<file path="src/rtl/joy_cmd_encoder.sv">
// Joystick command encoder: turns held directions (with auto-repeat) and fire
// pulses into a stream of command codes through a show-ahead FIFO.
module joy_cmd_encoder #(
  parameter int unsigned REPEAT_DELAY  = 8,
  parameter int unsigned REPEAT_PERIOD = 4,
  parameter int unsigned DEPTH         = 4,
  parameter int unsigned CNT_W         = 24
) (
  input  logic                     i_clk,
  input  logic                     i_rst,
  input  logic                     i_up,
  input  logic                     i_down,
  input  logic                     i_left,
  input  logic                     i_right,
  input  logic                     i_fire,
  output logic                     o_cmd_valid,
  output logic [2:0]               o_cmd,
  input  logic                     i_cmd_ready,
  output logic                     o_overflow,
  output logic [$clog2(DEPTH):0]   o_level
);

  localparam int unsigned PW = $clog2(DEPTH);
  localparam int unsigned LW = PW + 1;

  localparam logic [2:0] CMD_NONE  = 3'd0;
  localparam logic [2:0] CMD_UP    = 3'd1;
  localparam logic [2:0] CMD_DOWN  = 3'd2;
  localparam logic [2:0] CMD_LEFT  = 3'd3;
  localparam logic [2:0] CMD_RIGHT = 3'd4;
  localparam logic [2:0] CMD_FIRE  = 3'd5;

  localparam logic [1:0] S_IDLE   = 2'd0;
  localparam logic [1:0] S_DELAY  = 2'd1;
  localparam logic [1:0] S_REPEAT = 2'd2;

  localparam logic [CNT_W-1:0] DELAY_LAST  = CNT_W'(REPEAT_DELAY - 1);
  localparam logic [CNT_W-1:0] PERIOD_LAST = CNT_W'(REPEAT_PERIOD - 1);

  logic [2:0]       dir;
  logic [1:0]       state, next_state;
  logic [CNT_W-1:0] cnt, next_cnt;
  logic [2:0]       dir_lat, next_dir_lat;
  logic             move_req;
  logic [2:0]       move_code;

  // Priority direction select
  always_comb begin
    dir = CMD_NONE;
    if (i_up)         dir = CMD_UP;
    else if (i_down)  dir = CMD_DOWN;
    else if (i_left)  dir = CMD_LEFT;
    else if (i_right) dir = CMD_RIGHT;
  end

  always_ff @(posedge i_clk) begin
    if (i_rst) begin
      state   <= S_IDLE;
      cnt     <= '0;
      dir_lat <= CMD_NONE;
    end else begin
      state   <= next_state;
      cnt     <= next_cnt;
      dir_lat <= next_dir_lat;
    end
  end

  // Repeat FSM; advances identically whether or not the push is dropped
  always_comb begin
    next_state   = state;
    next_cnt     = cnt;
    next_dir_lat = dir_lat;
    move_req     = 1'b0;
    move_code    = dir;
    case (state)
      S_IDLE: begin
        if (dir != CMD_NONE) begin
          move_req     = 1'b1;
          next_dir_lat = dir;
          next_cnt     = '0;
          next_state   = S_DELAY;
        end
      end
      S_DELAY, S_REPEAT: begin
        if (dir == CMD_NONE) begin
          next_state = S_IDLE;
          next_cnt   = '0;
        end else if (dir != dir_lat) begin
          move_req     = 1'b1;
          next_dir_lat = dir;
          next_cnt     = '0;
        end else if (cnt == ((state == S_DELAY) ? DELAY_LAST : PERIOD_LAST)) begin
          move_req   = 1'b1;
          move_code  = dir_lat;
          next_cnt   = '0;
          next_state = S_REPEAT;
        end else begin
          next_cnt = cnt + CNT_W'(1);
        end
      end
      default: begin
        next_state = S_IDLE;
        next_cnt   = '0;
      end
    endcase
  end

  logic [2:0]    mem [DEPTH];
  logic [PW-1:0] wr_ptr, rd_ptr, wr_ptr_nxt;
  logic          pop;
  logic [LW:0]   free;
  logic          we0, we1, drop;
  logic [2:0]    d0;
  logic [LW-1:0] n_push;

  assign o_cmd_valid = (o_level != '0);
  assign o_cmd       = o_cmd_valid ? mem[rd_ptr] : CMD_NONE;
  assign pop         = o_cmd_valid & i_cmd_ready;
  assign free        = (LW+1)'(DEPTH) - (LW+1)'(o_level) + (LW+1)'(pop);
  assign wr_ptr_nxt  = wr_ptr + PW'(1);
  assign n_push      = LW'(we0) + LW'(we1);

  // Push arbitration: fire takes the first free slot, move the next one
  always_comb begin
    we0  = 1'b0;
    we1  = 1'b0;
    drop = 1'b0;
    d0   = i_fire ? CMD_FIRE : move_code;
    if (i_fire && move_req) begin
      if (free >= (LW+1)'(2)) begin
        we0 = 1'b1;
        we1 = 1'b1;
      end else begin
        we0  = (free != '0);
        drop = 1'b1;
      end
    end else if (i_fire || move_req) begin
      we0  = (free != '0);
      drop = (free == '0);
    end
  end

  always_ff @(posedge i_clk) begin
    if (we0) mem[wr_ptr] <= d0;
    if (we1) mem[wr_ptr_nxt] <= move_code;
  end

  always_ff @(posedge i_clk) begin
    if (i_rst) begin
      wr_ptr     <= '0;
      rd_ptr     <= '0;
      o_level    <= '0;
      o_overflow <= 1'b0;
    end else begin
      wr_ptr  <= wr_ptr + PW'(n_push);
      rd_ptr  <= rd_ptr + PW'(pop);
      o_level <= o_level + n_push - LW'(pop);
      if (drop) o_overflow <= 1'b1;
    end
  end

endmodule

</file>
<file path="config.mk">
export PLATFORM = asap7
export DESIGN_NAME = joy_cmd_encoder
export DESIGN_NICKNAME = d
export VERILOG_FILES = /design/src/rtl/joy_cmd_encoder.sv
export SDC_FILE = /design/constraint.sdc
export NUM_CORES = 1
export LEC_CHECK = 0
export BUFFER_PORTS_ARGS = -buffer_cell BUFx2_ASAP7_75t_R
export CAP_MARGIN = 25
export CELL_PAD_IN_SITES_DETAIL_PLACEMENT = 1
export CELL_PAD_IN_SITES_GLOBAL_PLACEMENT = 1
export CORE_MARGIN = 1
export CORE_UTILIZATION = 50
export CORNER = TC
export CTS_BUF_LIST = BUFx8_ASAP7_75t_R
export DETAILED_ROUTE_END_ITERATION = 8
export GPL_ROUTABILITY_DRIVEN = 1
export GPL_TIMING_DRIVEN = 1
export MAX_ROUTING_LAYER = M5
export PLACE_DENSITY = 0.81
export SYNTH_ARGS = -nofsm -noshare
export SYNTH_HDL_FRONTEND = slang
export SYNTH_SLANG_ARGS = --single-unit
</file>
<file path="constraint.sdc">
# times in ps, capacitances in fF
create_clock -name i_clk -period 570 [get_ports i_clk]
set_input_delay 28.5 -clock i_clk [delete_from_list [all_inputs] [get_ports i_clk]]
set_output_delay 28.5 -clock i_clk [all_outputs]
set_load 1 [all_outputs]
</file>
==> out/metrics.cfg, run 1 <==
[hold_path]
worstHoldStart = i_rst
hp-class = primary input to register
hold_depth = 2
hold_path_end = dir_lat[1]

[floorplanning]
die_w_um = 11.1
die-area_um2 = 124
fp-row-count = 33
core_area_um2 = 80.8
io_pins = 16
initial_core_util_pct = 51.4
die_y_um = 11.1

[worst_setup_path]
crit_path_top_delay_cell = DFFHQNx1
critPathBufInv = 1
crit_fanout = 17
rr_worst_depth = 11
crit_arrival_ps = 462
path_delay_family = simple AND/OR/NAND/NOR gates
endpoint_kind = register
reg2reg_slack_ps = 144
r2r-end = o_level[2]
worstSetupPathType = register to register
cp.required_ps = 607
cp_cell_sequence = AND4x1 > AND5x1 > AND5x1 > AO32x2 > OR2x2 > NOR3x1 > OAI21x1 > FAx1 > INVx1 > AND4x1 > AO21x1
cp-start-kind = register
timing.rr.start = cnt[11]
slowest_delay_ps = 71

[yosys]
ys_ff_latch = 49
synth_nets = 336
seq_area_frac_synth_pct = 34.4
synth_cell_types = 34
syn-instance-count = 327
synth_area_um2 = 41.6
avgSynthCellArea_um2 = 0.127
synth-main-ff-cell = DFFHQNx1
async_flop_share_pct = 0
ys_warn_count = 1

[flow_run]
cap_violations = 0

[route]
avgRoutedWirePerCell_um = 1.90
wl_m3_um = 341
routed_wl_um = 764
via_per_inst = 7.32
m2Wirelength_um = 367
ant_nets = 0
drc = 0
m4WireLength_um = 43
dr.first_iter.drc_count = 99
via_count = 2942
dr.pass1.iters = 3

[grt]
grtUsagem4_pct = 1.21
grt_first_pass_wirelength_mm = 1.24
grt_use_m3_pct = 14.0
grt_busiest_layer = M2
grt_pass1_vias = 2751
grt-ovfl-total = 0
grtUsageTotal_pct = 9.95
grt_max_degree = 25
grtUsagem2_pct = 20.5

[sta]
maxSlewViolCount = 0
max_freq_mhz = 2350
setup_viol = 0
hold_ws_ps = 3.04
rsz0062_at_grt = no
slew_headroom_pct = 46.9
setup_tns_ps = 0
worst_slack_ps = 144
period_share_pct = 74.7
period_needed_ps = 426
finalHoldViolCount = 0
worst_pin_slew_ps = 170
skew_ps = 3.86

[pwr]
p_leak_nw = 39.4
power_frac_seq_pct = 40.5
peakVddDrop_uv = 1930
power_mw = 0.375
power.switching_mw = 0.121
combPwrFrac_pct = 39.5
p_clk_share_pct = 20.1
powerDensity_nw_per_um2 = 8390
p_sw_share_pct = 32.4
p_int_mw = 0.253

[outcome]
status = completed

[clock_network]
cts_setup_buffers = 0
root_buffer = BUFx8
cts_tree = built
cts-resized-gates = 0
clk_latency_ps = 50
clk_path_buf_depth = 2
cts_htree_levels = 2
numCtsBuffers = 5
cts_hold_buf = 0
clock-sinks = 49
clk_pin_slew_ps = 20

[cells_and_area]
instances_no_fill = 402
nFillCells = 579
num_antenna_cells = 0
area_growth_pct = 7.54
finalNetCount = 344
drive_gt1_share_pct = 32.7

[placed_design]
pre_cts_ws_ps = 146
port_buffers = 15
hpwl_um = 580
gp_congestion = 0.567
dp_cells = 394

[area by class of cell]
type	count	area, um2	share of cell area [%]
inverter	27	1.20	2.68
sequential	49	14.3	32.0
clock inverter	1	0.0583	0.131
timing repair buffer	15	1.09	2.45
clock buffer	7	1.22	2.74
multi-input combinational	237	24.9	55.7
tap	66	1.92	4.31
[Yosys cell counts (2+ instances only)]
| master | number | area (um2) |
|---|---|---|
| OR3x1 | 13 | 1.14 |
| DFFHQNx1 | 49 | 14.3 |
| AO221x1 | 6 | 0.875 |
| XNOR2x2 | 4 | 0.642 |
| NOR3x1 | 2 | 0.321 |
| AND2x2 | 18 | 1.57 |
| AND4x1 | 14 | 1.43 |
| AOI21x1 | 4 | 0.467 |
| XOR2x2 | 9 | 1.44 |
| AND3x1 | 24 | 2.10 |
| INVx1 | 26 | 1.14 |
| AND5x1 | 5 | 0.583 |
| OR2x2 | 14 | 1.22 |
| AO32x1 | 4 | 0.467 |
| OAI21x1 | 15 | 1.75 |
| NOR2x1 | 9 | 0.787 |
| AO22x1 | 2 | 0.262 |
| OA21x2 | 27 | 2.76 |
| AOI22x1 | 8 | 1.17 |
| NAND2x1 | 23 | 2.01 |
| OR5x1 | 2 | 0.233 |
| BUFx6f | 2 | 0.292 |
| AO21x1 | 9 | 0.787 |
| BUFx2 | 12 | 0.875 |
| OR4x1 | 10 | 1.02 |
| OA211x2 | 8 | 0.933 |
[registers in the layout, indices dropped and copies added, names as in the netlist]
register	flops
cnt	24
dir_lat	3
mem	12
o_level	3
o_overflow	1
rd_ptr	2
state	2
wr_ptr	2
[routing by layer]
metal  up-vias  part of all wire, %
M5           0                  1.4
M7           -                    0
M1        1190                    -
M3         105                   45
M4          15                  5.6
M6           0                    0
M2        1632                   48
[worst max path at each step]
| stage | from | endpoint | cells after the start |
|---|---|---|---|
| CTS | cnt[10] | o_level[2] | 11 |
| global placement | cnt[11] | o_level[2] | 11 |
| floorplan | cnt[9] | o_level[2] | 13 |
| finish | cnt[11] | o_level[2] | 11 |
| global route | cnt[9] | o_level[2] | 11 |
| detailed placement | cnt[9] | o_level[2] | 11 |
[cells in the final DEF (no fill, tap or decap), types with 9 or more instances in the layout]
cell type,netlist,routed
XOR2x2,9,9
OR4x1,10,10
BUFx2,12,15
AND2x2,18,18
OAI21x1,15,15
OR3x1,13,13
OR2x2,14,14
AND4x1,14,14
AND3x1,24,24
NOR2x1,9,9
OA21x2,27,27
INVx1,26,26
NAND2x1,23,23
AO21x1,9,9
DFFHQNx1,49,49
[power by group through the flow]
stage	clock [mW]	sequential, mW	combinational [mW]
2_1_floorplan	0	0.151	0.134
3_3_place_gp	0	0.155	0.146
3_5_place_dp	0	0.156	0.148
4_1_cts	0.0754	0.152	0.148
5_1_grt	0.0779	0.153	0.156
6_report	0.0752	0.152	0.148
[metrics by stage]
stage               utilization, %  area, um2
floorplan                        -       41.6
global placement              53.7       43.4
detailed placement            53.7       43.4
CTS                           55.3       44.7
global route                  55.3       44.7
finish                        55.3       44.7
[kinds of logic (layout without fill, tap and decap cells)]
logic type                 after synthesis  in the layout  synth area share, %
DFF                                     49             49                 34.4
xor gates and xnor gates                13             13                 5.02
and+or+nand+nor                        138            138                 31.0
AOI/OAI and AO/OA                       84             84                 23.1
buffers and inverters                   41             50                 5.68
adders and majority gates                2              2                0.807
No activity file was read; power rests on OpenSTA's default activity.
==> run 2: changes to the inputs <==
Settings changed: CORE_UTILIZATION 50 to 45, PLACE_DENSITY 0.81 to 0.77.
Clock period 570 ps to 385 ps, I/O delays scaled along.
==> run 2 against run 1 <==
Effect of this change: maximum frequency is 14% higher; first-iteration DRC count is 17% higher; routed wire length is 8.4% higher; hold slack better by 6.3 ps; combinational power is 57% higher; sequential power is 47% higher; register-to-register slack worse by 130 ps; critical path type unchanged; critical endpoint unchanged; highest routed layer unchanged.
==> out/metrics.cfg, run 2 (synthesized netlist as in run 1, its figures left out) <==
[route]
avgRoutedWirePerCell_um = 1.92  ; +1.1%
ant_nets = 0  ; unchanged
dr.first_iter.drc_count = 116  ; +17%
drc = 0  ; unchanged
m4WireLength_um = 36  ; -16%
m2Wirelength_um = 382  ; +4.1%
dr.pass1.iters = 4  ; +1
via_count = 3041  ; +3.4%
wl_m3_um = 394  ; +16%
routed_wl_um = 828  ; +8.4%
via_per_inst = 7.06  ; -3.6%

[sta]
setup_viol = 0  ; unchanged
rsz0062_at_grt = no
period_needed_ps = 375  ; -50.8 ps
period_share_pct = 97.3  ; +23 points
worst_slack_ps = 10.3  ; -134 ps
finalHoldViolCount = 0  ; unchanged
worst_pin_slew_ps = 114  ; -56.4 ps
max_freq_mhz = 2670  ; +14%
slew_headroom_pct = 64.5  ; +18 points
maxSlewViolCount = 0  ; unchanged
skew_ps = 3.62  ; -0.244 ps
hold_ws_ps = 9.29  ; +6.25 ps

[clock_network]
numCtsBuffers = 5  ; unchanged
cts_tree = built
clock-sinks = 49  ; unchanged
cts-resized-gates = 0  ; unchanged
clk_latency_ps = 50  ; about the same
clk_pin_slew_ps = 19  ; -2 ps
root_buffer = BUFx8
cts_htree_levels = 2  ; unchanged
clk_path_buf_depth = 2  ; unchanged

[hold_path]
hold_path_end = dir_lat[1]
worstHoldStart = i_rst
hp-class = primary input to register
hold_depth = 3  ; +1

[cells_and_area]
finalNetCount = 369  ; +7.3%
regMostFlops = cnt
nFillCells = 675  ; +17%
area_growth_pct = 13.2
drive_gt1_share_pct = 37.7  ; +4.9 points
fin_util_pct = 52.1  ; -3.2 points
num_antenna_cells = 0  ; unchanged
final_cell_mix = DFFHQNx1, OA21x2, INVx1
largest_reg_flops = 24  ; unchanged
layout_commonest_cell = DFFHQNx1
reg_top3 = cnt x24, mem x12
instances_no_fill = 431  ; +7.2%

[floorplanning]
die_w_um = 11.6  ; +4.4%
core_area_um2 = 90.3  ; +12%
initial_core_util_pct = 46.0  ; -5.4 points
fp-row-count = 35  ; +6.1%
die_y_um = 11.6  ; +4.4%
io_pins = 16  ; unchanged
die-area_um2 = 135  ; +9.1%

[grt]
grt-ovfl-total = 0  ; unchanged
grt_max_degree = 25  ; unchanged
grt_first_pass_wirelength_mm = 1.36  ; +9.2%
grt_pass1_vias = 2930  ; +6.5%
grtUsageTotal_pct = 9.95  ; about the same

[pwr]
p_leak_nw = 43.6  ; +11%
power_mw = 0.563  ; +50%
powerDensity_nw_per_um2 = 12000  ; +43%
peakVddDrop_uv = 3960  ; +110%

[flow_run]
cap_violations = 0  ; unchanged

[placed_design]
port_buffers = 15  ; unchanged
hpwl_um = 650  ; +12%
pre_cts_ws_ps = 6.73  ; -139 ps
gp_congestion = 0.606  ; +6.9%
dp_cells = 422  ; +7.1%

[worst_setup_path]
cp-start-kind = register
reg2reg_slack_ps = 10  ; -134 ps
timing.rr.start = cnt[10]
cp.required_ps = 430  ; -176 ps
rr_worst_depth = 11  ; unchanged
endpoint_kind = register
crit_arrival_ps = 420  ; -42 ps
worstSetupPathType = register to register
r2r-end = o_level[2]
crit_fanout = 5  ; -12

[outcome]
status = completed

run 2: cell types whose count changed in the layout (fill, tap and decap cells not counted), sizes merged:
cell / before / now
BUF: 22 / 46
INV: 28 / 29
run 2: metrics by stage:
stage | TNS, ps | area [um2]
2_1_floorplan | -31.5 | 41.8
3_3_place_gp | 0 | 45.8
3_5_place_dp | 0 | 45.8
4_1_cts | 0 | 47.0
5_1_grt | 0 | 47.0
6_report | 0 | 47.0
run 2: routing by layer:
metal | global-route usage [%] | share of wire [%] | vias up
M7 | - | 0 | -
M6 | - | 0 | 0
M5 | 1.87 | 1.8 | 0
M4 | 1.42 | 4.3 | 15
M3 | 14.7 | 48 | 93
M2 | 19.2 | 46 | 1694
M1 | - | - | 1239
run 2: cell type report:
type                            count  area (um2)  area share, %
Multi-Input combinational cell    237        25.0           53.2
Sequential cell                    49        14.3           30.4
Timing Repair Buffer               40        3.27           6.94
Tap cell                           70        2.04           4.34
Inverter                           27        1.20           2.54
Clock buffer                        6        1.05           2.23
Clock inverter                      2       0.160          0.341
run 2: power by group:
part	total [mW]	switching [mW]	internal (mW)
Sequential	0.223	0.0233	0.200
Clock	0.107	0.0514	0.0554
Combinational	0.233	0.112	0.121
run 2: worst max-delay path by stage:
stage               startpoint  slack (ps)         end  cells after the start
floorplan               cnt[9]         -22  o_level[2]                     12
global placement       cnt[11]          16  o_level[2]                     10
detailed placement     cnt[10]           7  o_level[2]                     10
CTS                    cnt[10]           9  o_level[2]                     11
global route           cnt[10]           1  o_level[2]                     11
finish                 cnt[10]          10  o_level[2]                     11
run 2: critical path: stages (launching register included):
cell and delay, ps:
DFFHQNx1 60, AND4x1 34, AND5x1 41, AND5x1 44
AO32x2 31, OR2x2 32, OA21x2 33, OAI21x1 14
FAx1 29, INVx1 13, AND4x1 17, AO21x1 22
run 2: what timing repair did:
| action | in CTS | in global routing |
|---|---|---|
| hold buffers | 1 | 0 |
| endpoints found under the hold margin | 2 | 0 |
| setup buffers | 0 | 0 |
| endpoints found under the setup margin | 0 | 0 |
==> run 3: changes to the inputs <==
Settings changed: ABC_AREA from default to 1, PLACE_DENSITY 0.77 to 0.78.
==> run 3 against run 2 <==
Effect of this change: sequential share of layout area fell by 2.4 points; routed wire length fell by 1.1%; largest cell class unchanged; first-iteration DRC count is 67% lower; clock skew fell by 0.14 ps; flip-flop and latch count unchanged; count of clock-buffer cells in the layout fell by 1; sequential power grew 4%; non-clock buffer count down 7; critical endpoint is now o_level[1]; setup slack better by 7.8 ps; combinational power barely moved; total power decreased by 0.62%.
==> out/metrics.cfg, run 3 <==
[outcome]
status = completed

[yosys]
synth_xor_area_share_pct = 5.00  ; -0.016 points
ys_ff_latch = 49  ; unchanged
avgSynthCellArea_um2 = 0.119  ; -6.2%
synth-main-ff-cell = DFFHQNx1
synth_area_leaders = DFFHQNx1, OAI21x1, NAND2x1, AOI21x1, NOR2x1
synth_cell_types = 33  ; -2.9%
synth_simple_gate_area_share_pct = 30.1  ; -0.94 points
yosysMostFrequentCell = INVx1
synth_comb_area_leader = simple AND/OR/NAND/NOR gates
ys_warn_count = 1  ; unchanged
synth_area_um2 = 45.8  ; +10%
synthAdderAreaFrac_pct = 0.446  ; -0.36 points
yosys.area.top_type = DFFHQNx1
synth_compound_gate_area_share_pct = 25.2  ; +2.1 points
async_flop_share_pct = 0  ; unchanged
syn-instance-count = 384  ; +17%
synth_top_area_share_pct = 31.2  ; -3.2 points
synth_common_cells = INVx1, DFFHQNx1, NAND2x1
seq_area_frac_synth_pct = 31.2  ; -3.2 points
synth_nets = 393  ; +17%

[cells_and_area]
num_antenna_cells = 0  ; unchanged
fin_util_pct = 50.9  ; -1.2 points
finalNetCount = 427  ; +16%
reg_top3 = cnt x24, mem x12
area_growth_pct = 11.6
largest_reg_flops = 24  ; unchanged
drive_gt1_share_pct = 27.4  ; -10 points
nFillCells = 718  ; +6.4%
final_cell_mix = INVx1, DFFHQNx1, NAND2x1
layout_commonest_cell = INVx1
regMostFlops = cnt

[sta]
setup_viol = 0  ; unchanged
slew_headroom_pct = 66.0  ; +1.5 points
rsz0062_at_grt = no
worst_pin_slew_ps = 109  ; -4.71 ps
finalHoldViolCount = 0  ; unchanged
setup_tns_ps = 0  ; unchanged
period_share_pct = 95.3  ; -2.0 points
max_freq_mhz = 2730  ; +2.1%
maxSlewViolCount = 0  ; unchanged
skew_ps = 3.48  ; -0.140 ps
period_needed_ps = 367  ; -7.83 ps

[pwr]
powerDensity_nw_per_um2 = 10900  ; -8.5%
p_int_mw = 0.346  ; -8.1%
combPwrFrac_pct = 41.8  ; +0.4 points
power.switching_mw = 0.213  ; +15%
p_leak_nw = 44.5  ; +1.9%
p_clk_share_pct = 16.9  ; -2.1 points
p_sw_share_pct = 38.1  ; +5.0 points
peakVddDrop_uv = 4100  ; +3.5%
power_frac_seq_pct = 41.2  ; +1.5 points

[clock_network]
clk_path_buf_depth = 2  ; unchanged
cts_htree_levels = 2  ; unchanged
numCtsBuffers = 5  ; unchanged
cts-resized-gates = 0  ; unchanged
cts_tree = built
clock-sinks = 49  ; unchanged
clk_pin_slew_ps = 18  ; about the same
clk_latency_ps = 50  ; about the same
root_buffer = BUFx8

[route]
routed_wl_um = 819  ; -1.1%
drc = 0  ; unchanged
dr.first_iter.drc_count = 38  ; -67%
via_per_inst = 6.23  ; -12%
via_count = 3069  ; +0.92%
avgRoutedWirePerCell_um = 1.66  ; -14%
wl_m3_um = 398  ; +1.0%
ant_nets = 0  ; unchanged
dr.pass1.iters = 3  ; -1
m2Wirelength_um = 372  ; -2.6%
m4WireLength_um = 32  ; -11%

[grt]
grt_first_pass_wirelength_mm = 1.36  ; about the same
grt-ovfl-total = 0  ; unchanged
grt_pass1_vias = 3103  ; +5.9%
grt_max_degree = 14  ; -44%
grtUsageTotal_pct = 9.10  ; -0.85 points

[worst_setup_path]
timing.rr.start = cnt[0]
cp.required_ps = 431  ; about the same
endpoint_kind = register
cp-start-kind = register
crit_fanout = 6  ; +1
worstSetupPathType = register to register
crit_arrival_ps = 413  ; -7 ps
crit_start = cnt[0]

[flow_run]
cap_violations = 0  ; unchanged

[placed_design]
hpwl_um = 656  ; +0.86%
port_buffers = 15  ; unchanged
gp_congestion = 0.563  ; -7.0%

[floorplanning]
core_area_um2 = 100  ; +11%
die-area_um2 = 146  ; +8.4%
die_w_um = 12.1  ; +4.1%
initial_core_util_pct = 45.6  ; -0.39 points
io_pins = 16  ; unchanged
die_y_um = 12.1  ; +4.1%
fp-row-count = 37  ; +5.7%

[hold_path]
hp-class = primary input to register
worstHoldStart = i_rst

-- run 3: cell count changes after synthesis, moves of 8 or more --
cell / previous run / this run
BUFx2: 12 / 3
AND4x1: 14 / 2
INVx2: 1 / 9
AOI21x1: 4 / 26
NOR2x1: 9 / 33
OR3x1: 13 / 5
AOI22x1: 8 / 0
OAI21x1: 15 / 31
AO21x1: 9 / 27
OR2x2: 14 / 0
NAND2x1: 23 / 38
OA21x2: 27 / 18
INVx1: 26 / 57
AND3x1: 24 / 16
-- run 3: path summary, 6_finish.rpt --
check | end | slack, ps | cells past startpoint
min reg2reg | mem[2][1] | 52 | 1
max | o_level[1] | 18 | 12
min | o_level[0] | 10 | 3
max reg2reg | o_level[1] | 18 | 12
-- run 3: layer usage --
layer,GRT usage [%],share of wire [%]
M2,16.6,45
M3,14.0,49
M4,1.49,3.9
M5,1.87,2.0
M6,-,0
M7,-,0
-- run 3: cells by family after synthesis --
| group | after synthesis |
|---|---|
| and+or+nand+nor | 139 |
| AOI/OAI and AO/OA | 107 |
| buffers and inverters | 74 |
| DFF | 49 |
| xor gates and xnor gates | 14 |
| adders and majority gates | 1 |
-- run 3: worst max-delay path, stage by stage, from the launching register on --
cell and delay, ps:
DFFHQNx1 66, NOR2x1 28, NAND2x1 21, NOR2x1 18, NAND2x1 16, NOR2x1 13, OAI21x1 22, AOI21x1 24
NAND2x2 30, NAND3x1 19, AO21x1 28, FAx1 51, AND2x2 26
-- run 3: power by group through the flow --
stage	sequential [mW]	clock [mW]	combinational (mW)
global route	0.233	0.100	0.247
finish	0.231	0.0946	0.234
CTS	0.231	0.0960	0.232
global placement	0.237	0	0.228
floorplan	0.226	0	0.204
detailed placement	0.237	0	0.231
-- run 3: stage by stage --
step                cell area (um2)  instances  worst slack (ps)  hold slack [ps]  power (mW)
floorplan                      45.8        384             -3.17             40.9       0.430
global placement               49.6        480              19.4             48.3       0.465
detailed placement             49.6        480              14.1             49.2       0.468
CTS                            50.7        489              9.20             9.77       0.560
global route                   51.1        493              2.52             9.37       0.581
finish                         51.1        493              18.1             9.92       0.559
-- run 3: final cells by class --
type	instances	area (um2)	area share, %
timing repair buffer	33	2.65	5.20
sequential	49	14.3	28.0
inverter	68	3.16	6.19
multi-input combinational	261	27.8	54.4
clock inverter	3	0.131	0.257
clock buffer	5	0.875	1.71
tap	74	2.16	4.22
-- run 3: repair_timing --
| action | in CTS | in global routing |
|---|---|---|
| setup buffers | 0 | 4 |
| hold endpoints to repair | 3 | 0 |
| hold buffers | 1 | 0 |
| endpoints found under the setup margin | 0 | 2 |
